This run uses the ASAP7 PDK with modified .lib files. The gates' delay, capacitance and power values were changed, so the results differ from those of the original ASAP7. The other PDK files (.lef, .gds, wire RC) are unchanged.

<file path="src/rtl/stump_shift_iter.sv">
// Multi-cycle shift sequencer for the Stump single-bit shift unit.
// Loops the operand through the external shift unit once per clock for a
// programmable number of steps, giving multi-bit ASR/ROR/RRC without a
// barrel shifter. The shift unit itself stays outside this block.
module stump_shift_iter #(
    parameter int WIDTH = 16,
    parameter int CNT_W = 4
) (
    input  logic             clk,
    input  logic             rst,
    input  logic             start,
    input  logic [WIDTH-1:0] operand,
    input  logic [1:0]       shift_op,
    input  logic [CNT_W-1:0] amount,
    input  logic             c_in,
    output logic [WIDTH-1:0] sh_operand_A,
    output logic             sh_c_in,
    output logic [1:0]       sh_shift_op,
    input  logic [WIDTH-1:0] sh_shift_out,
    input  logic             sh_c_out,
    output logic             busy,
    output logic             done,
    output logic [WIDTH-1:0] result,
    output logic             c_out
);

    typedef enum logic [1:0] {
        IDLE = 2'd0,
        RUN  = 2'd1,
        DONE = 2'd2
    } state_t;

    localparam logic [1:0]       OP_NONE = 2'b00;
    localparam logic [CNT_W-1:0] CNT_ONE = CNT_W'(1);

    state_t           state;
    state_t           state_next;
    logic [WIDTH-1:0] acc;
    logic             carry;
    logic [CNT_W-1:0] cnt;
    logic [1:0]       op;

    // State register and datapath registers, synchronous reset.
    // NOTE: sequential state uses non-blocking (<=) so every register samples
    // pre-edge values; blocking here would let later lines see updated values.
    always_ff @(posedge clk) begin
        if (rst) begin
            state <= IDLE;
            acc   <= '0;
            carry <= 1'b0;
            cnt   <= '0;
            op    <= OP_NONE;
        end else begin
            state <= state_next;
            unique case (state)
                IDLE: begin
                    if (start) begin
                        acc   <= operand;
                        op    <= shift_op;
                        cnt   <= amount;
                        // A "none" op passes through with a cleared carry,
                        // matching what the shift unit itself produces.
                        carry <= (shift_op == OP_NONE) ? 1'b0 : c_in;
                    end
                end
                RUN: begin
                    acc   <= sh_shift_out;
                    carry <= sh_c_out;
                    cnt   <= cnt - CNT_ONE;
                end
                default: begin
                    // DONE holds acc/carry so result stays stable.
                end
            endcase
        end
    end

    // Next-state logic.
    // NOTE: default assignment first so no path through the case leaves
    // state_next unassigned, which would infer a latch.
    always_comb begin
        state_next = state;
        unique case (state)
            IDLE: begin
                if (start) begin
                    if (shift_op == OP_NONE || amount == '0) begin
                        state_next = DONE;
                    end else begin
                        state_next = RUN;
                    end
                end
            end
            RUN: begin
                if (cnt == CNT_ONE) begin
                    state_next = DONE;
                end
            end
            DONE: begin
                state_next = IDLE;
            end
            default: begin
                state_next = IDLE;
            end
        endcase
    end

    // Output decode: shift unit is only told to shift while in RUN.
    always_comb begin
        sh_operand_A = acc;
        sh_c_in      = carry;
        sh_shift_op  = (state == RUN) ? op : OP_NONE;
        busy         = (state != IDLE);
        done         = (state == DONE);
        result       = acc;
        c_out        = carry;
    end

endmodule
</file>
<file path="config.mk">
export PLATFORM = asap7
export DESIGN_NAME = stump_shift_iter
export DESIGN_NICKNAME = d
export VERILOG_FILES = /design/src/rtl/stump_shift_iter.sv
export SDC_FILE = /design/constraint.sdc
export NUM_CORES = 1
export LEC_CHECK = 0
export BUFFER_PORTS_ARGS = -buffer_cell BUFx2_ASAP7_75t_R
export CAP_MARGIN = 20
export CORE_MARGIN = 2
export CORE_UTILIZATION = 49
export CORNER = TC
export DETAILED_ROUTE_END_ITERATION = 12
export GPL_ROUTABILITY_DRIVEN = 0
export PLACE_DENSITY = 0.8
export SLEW_MARGIN = 10
export SYNTH_ARGS = -nofsm -noshare
export SYNTH_HDL_FRONTEND = slang
export SYNTH_SLANG_ARGS = --single-unit
export TC_NLDM_LIB_FILES = /design/modified/asap7sc7p5t_AO_RVT_TT_nldm_211120.lib /design/modified/asap7sc7p5t_INVBUF_RVT_TT_nldm_220122.lib /design/modified/asap7sc7p5t_OA_RVT_TT_nldm_211120.lib /design/modified/asap7sc7p5t_SIMPLE_RVT_TT_nldm_211120.lib /design/modified/asap7sc7p5t_SEQ_RVT_TT_nldm_220123.lib
</file>
<file path="constraint.sdc">
# times in ps, capacitances in fF
create_clock -name clk -period 208 [get_ports clk]
set_clock_uncertainty 15 [all_clocks]
set_input_delay 41.6 -clock clk [delete_from_list [all_inputs] [get_ports clk]]
set_output_delay 41.6 -clock clk [all_outputs]
set_load 1 [all_outputs]
</file>
<file path="asap7_excerpts/config.mk">
# Excerpt of asap7/config.mk
# A value set with ?= is a default, which the design's own settings replace.
export DONT_USE_CELLS          = *x1p*_ASAP7* *xp*_ASAP7*
export DONT_USE_CELLS          += SDF* ICG*
export IO_PLACER_H             ?= M4
export IO_PLACER_V             ?= M5
export PLACE_DENSITY ?= 0.60
export MIN_ROUTING_LAYER       ?= M2
export MIN_CLK_ROUTING_LAYER   ?= M4
export MAX_ROUTING_LAYER       ?= M7
</file>
<file path="asap7_excerpts/tech.lef">
# Excerpt of asap7/lef/asap7_tech_1x_201209.lef
LAYER M2
  TYPE ROUTING ;
  DIRECTION HORIZONTAL ;
  WIDTH 0.018 ;
  PITCH 0.045 0.036 ;
END M2
LAYER M3
  TYPE ROUTING ;
  DIRECTION VERTICAL ;
  PITCH 0.036 ;
  WIDTH 0.018 ;
END M3
LAYER M4
  TYPE ROUTING ;
  DIRECTION HORIZONTAL ;
  PITCH 0.048 ;
  WIDTH 0.024 ;
END M4
LAYER M5
  TYPE ROUTING ;
  DIRECTION VERTICAL ;
  PITCH 0.048 ;
  WIDTH 0.024 ;
END M5
LAYER M6
  TYPE ROUTING ;
  DIRECTION HORIZONTAL ;
  PITCH 0.064 ;
  WIDTH 0.032 ;
END M6
LAYER M7
  TYPE ROUTING ;
  DIRECTION VERTICAL ;
  PITCH 0.064 ;
  WIDTH 0.032 ;
  TYPE ROUTING ;
  DIRECTION VERTICAL ;
END M7
# Excerpt of asap7/lef/asap7sc7p5t_28_R_1x_220121a.lef
SITE asap7sc7p5t
  CLASS CORE ;
  SIZE 0.054 BY 0.270 ;
END asap7sc7p5t
</file>
<file path="asap7_excerpts/setRC.tcl">
# Excerpt of asap7/setRC.tcl
# kohm/um and fF/um, for estimates until the routed wires are extracted.
set_layer_rc -layer M2 -resistance 4.62311E-02 -capacitance 1.84542E-01
set_layer_rc -layer M3 -resistance 3.63251E-02 -capacitance 1.53955E-01
set_layer_rc -layer M4 -resistance 2.03083E-02 -capacitance 1.89434E-01
set_layer_rc -layer M5 -resistance 1.93005E-02 -capacitance 1.71593E-01
set_layer_rc -layer M6 -resistance 1.18619E-02 -capacitance 1.76146E-01
set_layer_rc -layer M7 -resistance 1.25311E-02 -capacitance 1.47030E-01
set_wire_rc -signal -resistance 3.23151E-02 -capacitance 1.73323E-01
set_wire_rc -clock -resistance 5.13971E-02 -capacitance 1.44549E-01
</file>
<file path="asap7_excerpts/modified/cells.lib">
/* modified .lib: these are not the original PDK's values */
/* An excerpt, not the whole library; the values are the modified ones that the flow read. Cells:
   for some kinds of gate, the type with the most total area after synthesis (run 1). It also covers
   part of the worst setup path after synthesis (run 1). Delay tables are given for some arcs of
   that path, cut to the rows and columns near its slews and loads. The other tables are samples,
   cut to their first index points. All files have the units and conditions of the first. Other
   cells, attributes and tables are omitted. */
/* /design/modified/asap7sc7p5t_AO_RVT_TT_nldm_211120.lib (modified) */
library (asap7sc7p5t_AO_RVT_TT_nldm_211120) {
  delay_model : table_lookup;
  capacitive_load_unit (1,ff);
  leakage_power_unit : "1pW";
  time_unit : "1ps";
  voltage_unit : "1V";
  nom_voltage : 0.7;
  lu_table_template (delay_template_7x7_x1) {
    variable_1 : input_net_transition;
    variable_2 : total_output_net_capacitance;
  }
  cell (AO21x1_ASAP7_75t_R) {
    area : 0.08748;
    leakage_power () {
      value : 72.7998;
    }
    pin (Y) {
      direction : output;
      function : "(A1 * A2) + (B)";
    }
    pin (A1) {
      direction : input;
      capacitance : 0.550465;
      rise_capacitance : 0.550465;
      fall_capacitance : 0.542004;
    }
    pin (A2) {
      direction : input;
      capacitance : 0.56432;
      rise_capacitance : 0.56432;
      fall_capacitance : 0.563914;
    }
    pin (B) {
      direction : input;
      capacitance : 0.56503;
      rise_capacitance : 0.558865;
      fall_capacitance : 0.56503;
    }
  }
  cell (AOI21x1_ASAP7_75t_R) {
    area : 0.11664;
    pin (Y) {
      direction : output;
      function : "(!A1 * !B) + (!A2 * !B)";
      timing () {
        related_pin : "A1";
        timing_sense : negative_unate;
        timing_type : combinational;
        cell_rise (delay_template_7x7_x1) {
          index_1 ("10, 20, 40");
          index_2 ("0.36, 0.72");
          values ( \
            "9.00534, 10.4526", \
            "10.7847, 12.5269", \
            "13.3232, 15.4542" \
          );
        }
      }
    }
    pin (A1) {
      direction : input;
      capacitance : 1.10139;
      rise_capacitance : 1.08784;
      fall_capacitance : 1.10139;
    }
    pin (A2) {
      direction : input;
      capacitance : 0.953656;
      rise_capacitance : 0.953656;
      fall_capacitance : 0.95284;
    }
    pin (B) {
      direction : input;
      capacitance : 1.12303;
      rise_capacitance : 1.12303;
      fall_capacitance : 1.12108;
    }
  }
}
/* /design/modified/asap7sc7p5t_INVBUF_RVT_TT_nldm_220122.lib (modified) */
library (asap7sc7p5t_INVBUF_RVT_TT_nldm_211120) {
  lu_table_template (delay_template_7x7_x1) {
    variable_1 : input_net_transition;
    variable_2 : total_output_net_capacitance;
  }
  power_lut_template (power_template_7x7_x1) {
    variable_1 : input_transition_time;
    variable_2 : total_output_net_capacitance;
  }
  cell (BUFx12f_ASAP7_75t_R) {
    area : 0.26244;
    pin (Y) {
      direction : output;
      function : "A";
      timing () {
        related_pin : "A";
        timing_sense : positive_unate;
        timing_type : combinational;
        cell_fall (delay_template_7x7_x1) {
          index_1 ("5, 10, 20");
          index_2 ("5.76, 11.52, 23.04");
          values ( \
            "9.10174, 10.4236, 12.6287", \
            "10.148, 11.4734, 13.6894", \
            "12.1086, 13.4292, 15.6298" \
          );
        }
      }
    }
    pin (A) {
      direction : input;
      capacitance : 2.15545;
      rise_capacitance : 2.15545;
      fall_capacitance : 2.1541;
    }
  }
  cell (BUFx2_ASAP7_75t_R) {
    area : 0.0729;
    leakage_power () {
      value : 68.213;
    }
    pin (Y) {
      direction : output;
      function : "A";
      internal_power () {
        related_pin : "A";
        rise_power (power_template_7x7_x1) {
          index_1 ("5, 10, 20");
          index_2 ("1.44, 2.88, 5.76");
          values ( \
            "0.234621, 0.24584, 0.255972", \
            "0.2297, 0.239988, 0.251462", \
            "0.219457, 0.226025, 0.233392" \
          );
        }
      }
    }
    pin (A) {
      direction : input;
      capacitance : 0.491537;
      rise_capacitance : 0.491537;
      fall_capacitance : 0.491492;
    }
  }
  cell (BUFx6f_ASAP7_75t_R) {
    area : 0.1458;
    pin (Y) {
      direction : output;
      function : "A";
      timing () {
        related_pin : "A";
        timing_sense : positive_unate;
        timing_type : combinational;
        cell_fall (delay_template_7x7_x1) {
          index_1 ("5, 10, 20");
          index_2 ("2.88, 5.76, 11.52");
          values ( \
            "8.87925, 10.1384, 12.2439", \
            "9.90405, 11.1643, 13.274", \
            "11.9058, 13.1482, 15.2582" \
          );
        }
      }
    }
    pin (A) {
      direction : input;
      capacitance : 1.10664;
      rise_capacitance : 1.10555;
      fall_capacitance : 1.10664;
    }
  }
  cell (INVx1_ASAP7_75t_R) {
    area : 0.04374;
    leakage_power () {
      value : 33.2532;
    }
    pin (Y) {
      direction : output;
      function : "!A";
    }
    pin (A) {
      direction : input;
      capacitance : 0.452547;
      rise_capacitance : 0.452547;
      fall_capacitance : 0.452342;
    }
  }
  cell (INVx4_ASAP7_75t_R) {
    area : 0.08748;
    pin (Y) {
      direction : output;
      function : "!A";
      timing () {
        related_pin : "A";
        timing_sense : negative_unate;
        timing_type : combinational;
        cell_fall (delay_template_7x7_x1) {
          index_1 ("10, 20, 40, 80");
          index_2 ("2.88, 5.76, 11.52");
          values ( \
            "6.87614, 9.23236, 13.6185", \
            "9.0093, 12.1468, 16.9759", \
            "11.7995, 16.1867, 22.6839", \
            "15.3605, 21.433, 30.4524" \
          );
        }
      }
    }
    pin (A) {
      direction : input;
      capacitance : 1.70561;
      rise_capacitance : 1.70535;
      fall_capacitance : 1.70561;
    }
  }
}
/* /design/modified/asap7sc7p5t_OA_RVT_TT_nldm_211120.lib (modified) */
library (asap7sc7p5t_OA_RVT_TT_nldm_211120) {
  lu_table_template (delay_template_7x7_x1) {
    variable_1 : input_net_transition;
    variable_2 : total_output_net_capacitance;
  }
  power_lut_template (power_template_7x7_x1) {
    variable_1 : input_transition_time;
    variable_2 : total_output_net_capacitance;
  }
  cell (OA211x2_ASAP7_75t_R) {
    area : 0.11664;
    leakage_power () {
      value : 125.172;
    }
    pin (Y) {
      direction : output;
      function : "(A1 * B * C) + (A2 * B * C)";
      timing () {
        related_pin : "A1";
        timing_sense : positive_unate;
        timing_type : combinational;
        cell_rise (delay_template_7x7_x1) {
          index_1 ("5, 10, 20");
          index_2 ("1.44, 2.88, 5.76");
          values ( \
            "18.2344, 21.1364, 25.9814", \
            "19.2111, 22.1166, 26.9559", \
            "21.3564, 24.2514, 29.0765" \
          );
        }
      }
      internal_power () {
        related_pin : "C";
        when : "(!A1 * A2 * B)";
        rise_power (power_template_7x7_x1) {
          index_1 ("5, 10");
          index_2 ("1.44, 2.88");
          values ( \
            "0.211643, 0.218595", \
            "0.209426, 0.216535" \
          );
        }
      }
    }
    pin (A1) {
      direction : input;
      capacitance : 0.366069;
      rise_capacitance : 0.362342;
      fall_capacitance : 0.366069;
    }
    pin (A2) {
      direction : input;
      capacitance : 0.387681;
      rise_capacitance : 0.387488;
      fall_capacitance : 0.387681;
    }
    pin (B) {
      direction : input;
      capacitance : 0.295359;
      rise_capacitance : 0.295359;
      fall_capacitance : 0.290662;
    }
    pin (C) {
      direction : input;
      capacitance : 0.303341;
      rise_capacitance : 0.303341;
      fall_capacitance : 0.296892;
    }
  }
}
/* /design/modified/asap7sc7p5t_SIMPLE_RVT_TT_nldm_211120.lib (modified) */
library (asap7sc7p5t_SIMPLE_RVT_TT_nldm_211120) {
  lu_table_template (delay_template_7x7_x1) {
    variable_1 : input_net_transition;
    variable_2 : total_output_net_capacitance;
  }
  cell (AND3x1_ASAP7_75t_R) {
    area : 0.08748;
    leakage_power () {
      value : 76.5776;
    }
    pin (Y) {
      direction : output;
      function : "(A * B * C)";
      timing () {
        related_pin : "A";
        timing_sense : positive_unate;
        timing_type : combinational;
        cell_rise (delay_template_7x7_x1) {
          index_1 ("5, 10, 20");
          index_2 ("0.72, 1.44, 2.88");
          values ( \
            "21.4651, 25.1719, 31.5111", \
            "22.735, 26.4881, 32.7545", \
            "25.5438, 29.189, 35.5172" \
          );
        }
      }
    }
    pin (A) {
      direction : input;
      capacitance : 0.607448;
      rise_capacitance : 0.606775;
      fall_capacitance : 0.607448;
    }
    pin (B) {
      direction : input;
      capacitance : 0.569605;
      rise_capacitance : 0.569605;
      fall_capacitance : 0.557334;
    }
    pin (C) {
      direction : input;
      capacitance : 0.568859;
      rise_capacitance : 0.568859;
      fall_capacitance : 0.555455;
    }
  }
  cell (NAND2x1_ASAP7_75t_R) {
    area : 0.08748;
    leakage_power () {
      value : 40.1436;
    }
    pin (Y) {
      direction : output;
      function : "(!A) + (!B)";
      timing () {
        related_pin : "A";
        timing_sense : negative_unate;
        timing_type : combinational;
        cell_rise (delay_template_7x7_x1) {
          index_1 ("5, 10");
          index_2 ("0.72, 1.44");
          values ( \
            "8.50922, 10.9399", \
            "9.91585, 12.4263" \
          );
        }
      }
    }
    pin (A) {
      direction : input;
      capacitance : 0.930772;
      rise_capacitance : 0.930772;
      fall_capacitance : 0.896733;
    }
    pin (B) {
      direction : input;
      capacitance : 0.930911;
      rise_capacitance : 0.929512;
      fall_capacitance : 0.930911;
    }
  }
  cell (NOR2x1_ASAP7_75t_R) {
    area : 0.08748;
    leakage_power () {
      value : 63.1884;
    }
    pin (Y) {
      direction : output;
      function : "(!A * !B)";
      timing () {
        related_pin : "A";
        timing_sense : negative_unate;
        timing_type : combinational;
        cell_rise (delay_template_7x7_x1) {
          index_1 ("5, 10");
          index_2 ("0.72, 1.44");
          values ( \
            "8.07165, 10.5117", \
            "9.37932, 11.8386" \
          );
        }
      }
    }
    pin (A) {
      direction : input;
      capacitance : 0.781061;
      rise_capacitance : 0.75172;
      fall_capacitance : 0.781061;
    }
    pin (B) {
      direction : input;
      capacitance : 0.7934;
      rise_capacitance : 0.7934;
      fall_capacitance : 0.791474;
    }
  }
  cell (OR2x2_ASAP7_75t_R) {
    area : 0.08748;
    leakage_power () {
      value : 118.647;
    }
    pin (Y) {
      direction : output;
      function : "(A) + (B)";
      timing () {
        related_pin : "A";
        timing_sense : positive_unate;
        timing_type : combinational;
        cell_rise (delay_template_7x7_x1) {
          index_1 ("5, 10");
          index_2 ("1.44, 2.88, 5.76");
          values ( \
            "12.7093, 15.0267, 19.1723", \
            "13.9211, 16.2495, 20.397" \
          );
        }
      }
    }
    pin (A) {
      direction : input;
      capacitance : 0.445911;
      rise_capacitance : 0.436003;
      fall_capacitance : 0.445911;
    }
    pin (B) {
      direction : input;
      capacitance : 0.458272;
      rise_capacitance : 0.458272;
      fall_capacitance : 0.457212;
    }
  }
}
/* /design/modified/asap7sc7p5t_SEQ_RVT_TT_nldm_220123.lib (modified) */
library (asap7sc7p5t_SEQ_RVT_TT_nldm_220123) {
  lu_table_template (delay_template_7x7) {
    variable_1 : input_net_transition;
    variable_2 : total_output_net_capacitance;
  }
  power_lut_template (passive_power_template_7x1) {
    variable_1 : input_transition_time;
  }
  cell (DFFHQNx1_ASAP7_75t_R) {
    area : 0.2916;
    leakage_power () {
      value : 172.303;
    }
    pin (QN) {
      direction : output;
      function : "IQN";
      timing () {
        related_pin : "CLK";
        timing_sense : non_unate;
        timing_type : rising_edge;
        cell_rise (delay_template_7x7) {
          index_1 ("5, 10, 20");
          index_2 ("2.88, 5.76, 11.52");
          values ( \
            "37.0108, 45.2615, 59.9151", \
            "38.0852, 46.3348, 60.9884", \
            "40.1057, 48.356, 63.0094" \
          );
        }
      }
    }
    pin (CLK) {
      direction : input;
      capacitance : 0.427262;
      rise_capacitance : 0.42702;
      fall_capacitance : 0.427262;
      internal_power () {
        when : "(!D * !QN)";
        fall_power (passive_power_template_7x1) {
          index_1 ("5, 10, 20");
          values ( \
            "0.780418, 0.775751, 0.767728" \
          );
        }
      }
    }
    pin (D) {
      direction : input;
      capacitance : 0.50294;
      rise_capacitance : 0.50294;
      fall_capacitance : 0.500135;
    }
    ff (IQN,IQNN) {
      clocked_on : "CLK";
      next_state : "!D";
    }
  }
}
</file>
Results with the modified .lib:
# ---- Use of the excerpt's cells after synthesis (run 1)
# cell n area_um2
set synth_cell_usage {}
lappend synth_cell_usage {DFFHQNx1 25 7.290}
lappend synth_cell_usage {BUFx2 43 3.135}
lappend synth_cell_usage {OA211x2 19 2.216}
lappend synth_cell_usage {AO21x1 23 2.012}
lappend synth_cell_usage {AND3x1 21 1.837}
lappend synth_cell_usage {NAND2x1 20 1.750}
lappend synth_cell_usage {INVx1 24 1.050}
lappend synth_cell_usage {BUFx12f 2 0.525}
lappend synth_cell_usage {BUFx6f 3 0.437}
lappend synth_cell_usage {OR2x2 3 0.262}
lappend synth_cell_usage {AOI21x1 2 0.233}
lappend synth_cell_usage {NOR2x1 2 0.175}
lappend synth_cell_usage {INVx4 1 0.087}
lappend synth_cell_usage {{types not in the excerpt (13)} 21 2.187}
lappend synth_cell_usage {{all cells} 209 23.197}

# ---- Worst setup path after synthesis (run 1), arc by arc
# Ideal clock, no wire load.
dict set report synth_launch {
  kind {register to register}
  launch_clk_at_ps 0.0
}
# cell arc edge_in_out in_slew_ps load_cap_fF arc_delay_ps
set synth_path_arcs {}
lappend synth_path_arcs {DFFHQNx1 CLK->QN rise->rise 0.0 5.53 43.5}
lappend synth_path_arcs {INVx4 A->Y rise->fall 36.5 2.81 11.2}
lappend synth_path_arcs {AO21x1 B->Y fall->fall 12.1 1.11 23.0}
lappend synth_path_arcs {BUFx6f A->Y fall->fall 11.8 7.86 12.3}
lappend synth_path_arcs {BUFx12f A->Y fall->fall 7.6 4.99 9.5}
lappend synth_path_arcs {AO21x1 B->Y fall->fall 4.5 1.10 21.2}
lappend synth_path_arcs {AOI21x1 A1->Y fall->rise 11.7 0.50 9.9}
dict set report synth_capture {
  arrival_ps 130.6
  required_time_ps 180.4
  slack_ps 49.8
}

Results with the modified .lib:
==> flow_summary.json, run 1 <==
{
  "wl_microns": 559,
  "ff2ff_path_depth": 5,
  "setup_viol": 0,
  "final_nets": 293,
  "grt_pass1_wl_microns": 888,
  "fin_crit_sh_pct": 94.32,
  "synth-main-ff-cell": "DFFHQNx1",
  "placed_cells": 293,
  "r2r-start": "state[0]",
  "grt_pass1_vias": 1724,
  "clk_path_buf_depth": 2,
  "die-height_microns": 10.88,
  "cts-root-buf": "BUFx2",
  "synth_area_leaders": "DFFHQNx1, BUFx2, OA211x2, AO21x1, AND3x1",
  "area_delta_synth_final_pct": 16.03,
  "syn-num-nets": 252,
  "port_buffers": 80,
  "cts_tree": "built",
  "synth_top_cell_area_share_pct": 31.43,
  "power_frac_clock_pct": 11.5,
  "slew_headroom_pct": 76.05,
  "htree_levels": 1,
  "p_comb_share_pct": 40.6,
  "yosys.cell_types.count": 26,
  "synth_most_common_cell": "BUFx2",
  "num_io_pins": 81,
  "worst_pin_slew_ps": 76.65,
  "drive_gt1_share_pct": 49.80,
  "rr_endpoint": "result[14]",
  "fillers": 270,
  "drt_iter0_drc": 38,
  "start_util_pct": 52.61,
  "postCtsSetupBuffers": 0,
  "cts_buffers": 3,
  "yosysWarningCount": 1,
  "setup_ws_ps": 11.81,
  "syn_area_sq_um": 23.20,
  "synth_area_leader_cell": "DFFHQNx1",
  "critPathTopFamily": "simple AND/OR/NAND/NOR gates",
  "finalSetupTns_ps": 0,
  "cp-startpoint": "state[0]",
  "power.leakage_uw": 0.01447,
  "worstSetupPathType": "reg2out",
  "cpPeakStageDelay_ps": 37,
  "endpoint": "sh_shift_op[1]",
  "dieArea_sq_um": 118.4,
  "finalHoldViolCount": 0,
  "post_cts_resized": 0,
  "internal_power_uw": 391.1,
  "ant_nets": 0,
  "track_usage_pct": 5.677,
  "seq_area_frac_synth_pct": 31.43,
  "cp.required_ps": 151,
  "min_period_ps": 196.2,
  "async_flop_share_pct": 0,
  "via_per_inst": 6.138,
  "cp_cell_sequence": "INVx3 -> NAND2x1 -> NOR2x1 -> BUFx2",
  "n_antenna_cell": 0,
  "grt.overflow.total": 0,
  "drv_cap": 0,
  "cts.hold.buffers_added": 0,
  "cpMaxStageDelayCell": "DFFHQNx1",
  "stdcell_count": 297,
  "grt-busiest-layer": "M2",
  "wl_per_cell_microns": 1.882,
  "gr-usage-m2_pct": 12.65,
  "cp-start-kind": "flip-flop",
  "endpoint_kind": "output port",
  "dr.pass1.iters": 4,
  "status": "finished clean",
  "syn-mean-instance-area_sq_um": 0.1110,
  "drc": 0,
  "fmax_mhz": 5097,
  "max-vdd-ir-drop_uv": 3566,
  "grt_max_degree": 22,
  "worstPathMaxFanout": 13,
  "power.switching_uw": 137.6,
  "syn-instance-count": 209,
  "reg2reg_slack_ps": 43,
  "die_w_microns": 10.88,
  "final_max_slew_viol_count": 0,
  "dpl.hpwl_microns": 448,
  "crit_cells": 4,
  "core_area_sq_um": 44.09,
  "rsz0062_at_grt": "no",
  "power.density_nw_per_um2": 19650,
  "netSwitchingFraction_pct": 26.03,
  "rows": 24,
  "via_count": 1823,
  "hold_class": "in2reg",
  "power_frac_seq_pct": 47.9,
  "clock_sinks": 25,
  "path_clk_slew_ps": 22,
  "grtUsagem3_pct": 9.338,
  "clock_latency_ps": 26,
  "m4_usage_pct": 3.420,
  "synth_common_cells": "BUFx2, DFFHQNx1, INVx1, AO21x1, AND3x1",
  "yosys_register_bits": 25,
  "dp_slack_ps": 40.70,
  "path_buf_inv": 2,
  "worstPathArrival_ps": 140
}
-- metrics by stage --
stage                     hold WS [ps]  power, uW  utilization (%)  instance area (sq um)
final                            6.548      528.8            61.05                  26.91
after global routing             5.586      546.4            61.05                  26.91
after CTS                        6.260      532.0            61.05                  26.91
after detailed placement         33.45      477.2            60.45                  26.65
after global placement           33.77      476.0            60.45                  26.65
after floorplan                  24.60      462.8                -                  23.20
-- power by group through the flow --
| stage | combinational (uW) | clock (uW) | sequential, uW |
|---|---|---|---|
| 2_1_floorplan | 203 | 0 | 260 |
| 3_3_place_gp | 215 | 0 | 261 |
| 3_5_place_dp | 217 | 0 | 261 |
| 4_1_cts | 217 | 61.4 | 253 |
| 5_1_grt | 227 | 65.2 | 254 |
| 6_report | 215 | 60.6 | 253 |
-- worst min-delay path by stage --
| stage | depth (start not counted) | from | slack [ps] | to |
|---|---|---|---|---|
| floorplan | 1 | rst | 25 | cnt[1] |
| global placement | 1 | cnt[2] | 34 | cnt[2] |
| detailed placement | 1 | cnt[2] | 33 | cnt[2] |
| CTS | 2 | rst | 6 | state[0] |
| global route | 2 | rst | 6 | cnt[1] |
| finish | 2 | rst | 7 | state[0] |
-- metal layers --
layer | share of wire, % | wire length [microns] | vias up
M7 | 0 | 0 | -
M6 | 0 | 0 | 0
M5 | 7.0 | 39 | 0
M4 | 14 | 80 | 40
M3 | 38 | 213 | 157
M2 | 40 | 226 | 893
M1 | - | - | 733
-- area by class of cell --
cell class                      count  area (sq um)  area share, %
Multi-Input combinational cell    107         10.31          38.30
Sequential cell                    25         7.290          27.09
Timing Repair Buffer               87         6.444          23.94
Tap cell                           48         1.400          5.200
Inverter                           26         1.210          4.496
Clock buffer                        3        0.2187         0.8126
Clock inverter                      1       0.04374         0.1625
-- cell families after synthesis --
group	Yosys count	share of synthesized area, %
AND/OR/NAND/NOR	55	21.56
buffers and inverters	77	24.14
AO/OA/AOI/OAI	52	22.88
flip-flops	25	31.43
-- layout by cell type, fill, tap and decap left out, types with 2 or more instances in the layout --
cell / instances
AND3x1: 21
AO21x1: 23
AOI21x1: 2
BUFx2: 83
BUFx3: 7
DFFHQNx1: 25
INVx1: 25
NAND2x1: 20
NOR2x1: 2
OA211x2: 19
OA21x2: 6
OR2x2: 3
OR3x1: 2
OR4x1: 2
-- flip-flops by register name, summed over array words and instances (netlist names) --
register  flops
c_out         1
cnt           4
op            2
state         2
result       16
Power figures use the tool's default switching activity.
==> run 2, diff against run 1 <==
--- a/config.mk
+++ b/config.mk
@@ -13,7 +13,7 @@
 export DETAILED_ROUTE_END_ITERATION = 12
 export GPL_ROUTABILITY_DRIVEN = 0
 export PLACE_DENSITY = 0.8
-export SLEW_MARGIN = 10
+export SLEW_MARGIN = 25
 export SYNTH_ARGS = -nofsm -noshare
 export SYNTH_HDL_FRONTEND = slang
 export SYNTH_SLANG_ARGS = --single-unit
==> constraint.sdc (replaced) <==
# times in ps, capacitances in fF
create_clock -name clk -period 208 [get_ports clk]
set_clock_uncertainty 15 [all_clocks]
set_input_delay 41.6 -clock clk [delete_from_list [all_inputs] [get_ports clk]]
set_output_delay 41.6 -clock clk [all_outputs]
set_load 2 [all_outputs]
Results with the modified .lib:
==> flow_summary.json, run 2 (synthesis results as in run 1) <==
{
  "status": "finished clean",
  "drive_gt1_share_pct": 50.40,
  "largest_reg_flops": 16,
  "final_area_sq_um": 27.03,
  "multi_input_area_sq_um": 10.31,
  "power.density_nw_per_um2": 20200,
  "cts.hold.buffers_added": 0,
  "cts_tree": "built",
  "path_clk_slew_ps": 24,
  "dpl.hpwl_microns": 454.6,
  "grt_pass1_wl_microns": 866,
  "worstSetupPathType": "reg2out",
  "postCtsSetupBuffers": 0,
  "fmax_mhz": 5113,
  "drt_iter0_drc": 27,
  "worst_pin_slew_ps": 56.94,
  "clock_sinks": 25,
  "max-vdd-ir-drop_uv": 4304,
  "die_w_microns": 10.88,
  "num_io_pins": 81,
  "finalHoldViolCount": 0,
  "start_util_pct": 52.61,
  "setup_viol": 0,
  "area_delta_synth_final_pct": 16.53,
  "post_cts_resized": 0,
  "dieArea_sq_um": 118.4,
  "die-height_microns": 10.88,
  "rsz0062_at_grt": "no",
  "final_max_slew_viol_count": 0,
  "ff_latch_area_sq_um": 7.290,
  "clk_path_buf_depth": 2,
  "final_nets": 294,
  "fin_crit_sh_pct": 94.03,
  "htree_levels": 1,
  "ant_nets": 0,
  "layout_commonest_cell": "BUFx2",
  "slew_headroom_pct": 82.21,
  "finalSetupTns_ps": 0,
  "grt_pass1_vias": 1720,
  "dr.pass1.iters": 3,
  "postPlaceCellArea_sq_um": 26.74,
  "most-common-layout-cells": "BUFx2, DFFHQNx1, INVx1",
  "grt_max_degree": 19,
  "hold_class": "in2reg",
  "wl_per_cell_microns": 1.859,
  "cp.required_ps": 151,
  "reg2reg_slack_ps": 37,
  "worstPathArrival_ps": 139,
  "cp-start-kind": "flip-flop",
  "worstPathMaxFanout": 13,
  "rows": 24,
  "wl_microns": 554,
  "n_antenna_cell": 0,
  "via_per_inst": 6.084,
  "drv_cap": 0,
  "cts_buffers": 3,
  "clock_latency_ps": 27,
  "core_area_sq_um": 44.09,
  "via_count": 1813,
  "port_buffers": 80,
  "fillers": 233,
  "track_usage_pct": 5.459,
  "cts-root-buf": "BUFx2",
  "drc": 0,
  "power.leakage_uw": 0.01457,
  "endpoint_kind": "output port",
  "min_period_ps": 195.6,
  "grt.overflow.total": 0
}
run 2: changes by cell type in the layout (fill, tap and decap cells not counted), sizes merged:
cell,delta
BUF,+1
run 2: area by class of cell:
cell class	count	area share, %
multi-input cells	107	38.13
flip-flops and latches	25	26.97
repair buffers	88	24.16
well taps	48	5.178
inverters	26	4.477
clock buffers	3	0.8091
clock inverters	1	0.2697
run 2: worst paths after layout:
check             startpoint  cells past startpoint             end
hold reg to reg       cnt[2]                      1          cnt[2]
hold / removal           rst                      2        state[0]
setup / recovery    state[1]                      4  sh_shift_op[1]
setup reg to reg    state[1]                      5          cnt[1]
run 2: critical path: stages, from the launching register on:
cell and delay [ps]:
DFFHQNx1 54, NAND2x1 18, BUFx3 17, NOR2x1 9
BUFx2 12
run 2: power breakdown:
group	internal (uW)	switching (uW)	total, uW
logic	133	95.3	229
registers	238	16.1	254
clock network	22.3	40.5	62.8
total	394	152	546
run 2: metrics by stage:
step	util (%)	cells	hold WS [ps]	power [uW]	setup slack, ps
final	61.31	298	6.845	546.0	12.43
after global routing	61.31	298	4.642	563.9	5.086
after CTS	61.31	298	6.647	549.8	11.68
after detailed placement	60.65	294	34.20	492.4	35.69
after global placement	60.65	294	33.97	491.5	39.05
after floorplan	-	209	24.60	475.4	49.79
run 2: layer usage:
layer	track usage [%]	vias up	wire, microns
M5	2.523	0	41
M7	0	-	0
M6	0	0	0
M1	-	735	-
M2	12.29	924	232
M3	9.008	121	219
M4	3.088	33	61
==> run 3, diff against run 2 <==
--- a/config.mk
+++ b/config.mk
@@ -7,8 +7,10 @@
 export LEC_CHECK = 0
 export BUFFER_PORTS_ARGS = -buffer_cell BUFx2_ASAP7_75t_R
 export CAP_MARGIN = 20
+export CELL_PAD_IN_SITES_DETAIL_PLACEMENT = 2
+export CELL_PAD_IN_SITES_GLOBAL_PLACEMENT = 2
 export CORE_MARGIN = 2
-export CORE_UTILIZATION = 49
+export CORE_UTILIZATION = 28
 export CORNER = TC
 export DETAILED_ROUTE_END_ITERATION = 12
 export GPL_ROUTABILITY_DRIVEN = 0
Results with the modified .lib:
==> flow_summary.json, run 3 (synthesis results as in run 1) <==
{
  "cp.required_ps": 151,
  "cpMaxStageDelayCell": "DFFHQNx1",
  "grt_pass1_wl_microns": 984,
  "internal_power_uw": 392.4,
  "wl_per_cell_microns": 2.076,
  "worstSetupPathType": "reg2out",
  "layout_commonest_cell": "BUFx2",
  "ant_nets": 0,
  "worst_pin_slew_ps": 52.27,
  "max-vdd-ir-drop_uv": 4029,
  "port_buffers": 80,
  "power_frac_clock_pct": 11.3,
  "path_clk_slew_ps": 24,
  "power.leakage_uw": 0.01455,
  "die_w_microns": 13.10,
  "utilization_pct": 34.26,
  "cts_buffers": 3,
  "finalHoldViolCount": 0,
  "p_comb_share_pct": 42.1,
  "endpoint_kind": "output port",
  "critPathTopFamily": "flip-flops",
  "dr_wl_m4_microns": 81,
  "clock_sinks": 25,
  "grt_max_degree": 22,
  "cts-root-buf": "BUFx2",
  "num_io_pins": 81,
  "grt_pass1_vias": 1859,
  "power.density_nw_per_um2": 19810,
  "power.switching_uw": 153.0,
  "worstPathArrival_ps": 138,
  "start_util_pct": 28.87,
  "htree_levels": 1,
  "area_delta_synth_final_pct": 18.67,
  "core_area_sq_um": 80.35,
  "cpPeakStageDelay_ps": 53,
  "dr.pass1.iters": 3,
  "fillers": 506,
  "fmax_mhz": 5130,
  "wl_m2_microns": 253,
  "drt_iter0_drc": 51,
  "cp-start-kind": "flip-flop",
  "power_frac_seq_pct": 46.6,
  "via_count": 1792,
  "most-common-layout-cells": "BUFx2, INVx1, DFFHQNx1",
  "hold_class": "in2reg",
  "slew_headroom_pct": 83.66,
  "postCtsSetupBuffers": 0,
  "wl_microns": 656,
  "n_antenna_cell": 0,
  "cp_cell_sequence": "NAND2x1 -> NOR2x1 -> BUFx2",
  "dieArea_sq_um": 171.6,
  "drive_gt1_share_pct": 50.00,
  "path_buf_inv": 1,
  "setup_viol": 0,
  "grt.overflow.total": 0,
  "status": "finished clean",
  "die-height_microns": 13.10,
  "dpl.hpwl_microns": 547.6,
  "rows": 33,
  "drv_cap": 0,
  "final_nets": 294,
  "fin_crit_sh_pct": 93.72,
  "drc": 0,
  "m3_length_microns": 262,
  "largest_reg_flops": 16,
  "worstPathMaxFanout": 8,
  "cts.hold.buffers_added": 0,
  "track_usage_pct": 4.538,
  "cts_tree": "built",
  "netSwitchingFraction_pct": 28.05,
  "via_per_inst": 5.671,
  "post_cts_resized": 0,
  "rsz0062_at_grt": "no",
  "final_max_slew_viol_count": 0,
  "clock_latency_ps": 27,
  "finalSetupTns_ps": 0,
  "clk_path_buf_depth": 2,
  "min_period_ps": 194.9
}
-- run 3: cell count changes in the layout (fill, tap and decap cells not counted) --
cell	change
INVx3	-1
INVx1	+1
-- run 3: final cells by class --
| cell class | instances | area (sq um) | area share (%) |
|---|---|---|---|
| well taps | 66 | 1.925 | 6.992 |
| repair buffers | 88 | 6.532 | 23.73 |
| multi-input cells | 107 | 10.31 | 37.45 |
| inverters | 26 | 1.210 | 4.396 |
| flip-flops and latches | 25 | 7.290 | 26.48 |
| clock buffers | 3 | 0.2187 | 0.7945 |
| clock inverters | 1 | 0.04374 | 0.1589 |
-- run 3: worst paths after layout --
check,start,end,slack [ps],cells after the start
worst max-delay path,state[1],sh_shift_op[1],13,3
worst min-delay path,rst,cnt[1],7,2
worst max register to register,state[1],result[12],39,5
worst min register to register,cnt[2],cnt[2],34,1
-- run 3: worst reg2reg max path, stage by stage (launching register included) --
cell,delay [ps]
DFFHQNx1,55
INVx4,14
AO21x1,25
BUFx3,19
NAND2x1,15
OA211x2,18
-- run 3: per-layer routing --
| layer | track usage (%) | up-vias |
|---|---|---|
| M2 | 9.635 | 911 |
| M1 | - | 735 |
| M7 | 0 | - |
| M6 | 0 | 2 |
| M4 | 2.216 | 39 |
| M3 | 8.282 | 103 |
| M5 | 2.223 | 2 |
-- run 3: stage by stage --
| stage | power (uW) | area, sq um | instances | setup WS (ps) | hold WS [ps] |
|---|---|---|---|---|---|
| after CTS | 553.0 | 27.53 | 316 | 12.58 | 6.902 |
| after floorplan | 475.4 | 23.20 | 209 | 49.79 | 24.60 |
| final | 545.4 | 27.53 | 316 | 13.05 | 7.400 |
| after global placement | 492.5 | 27.26 | 312 | 42.20 | 33.54 |
| after detailed placement | 495.2 | 27.26 | 312 | 39.32 | 33.88 |
| after global routing | 566.1 | 27.53 | 316 | 5.091 | 6.356 |
-- run 3: power groups by stage --
| stage | sequential [uW] | combinational [uW] | clock, uW |
|---|---|---|---|
| after detailed placement | 262 | 233 | 0 |
| after floorplan | 260 | 216 | 0 |
| after CTS | 254 | 234 | 64.8 |
| final | 254 | 230 | 61.8 |
| after global routing | 256 | 243 | 67.8 |
| after global placement | 262 | 231 | 0 |
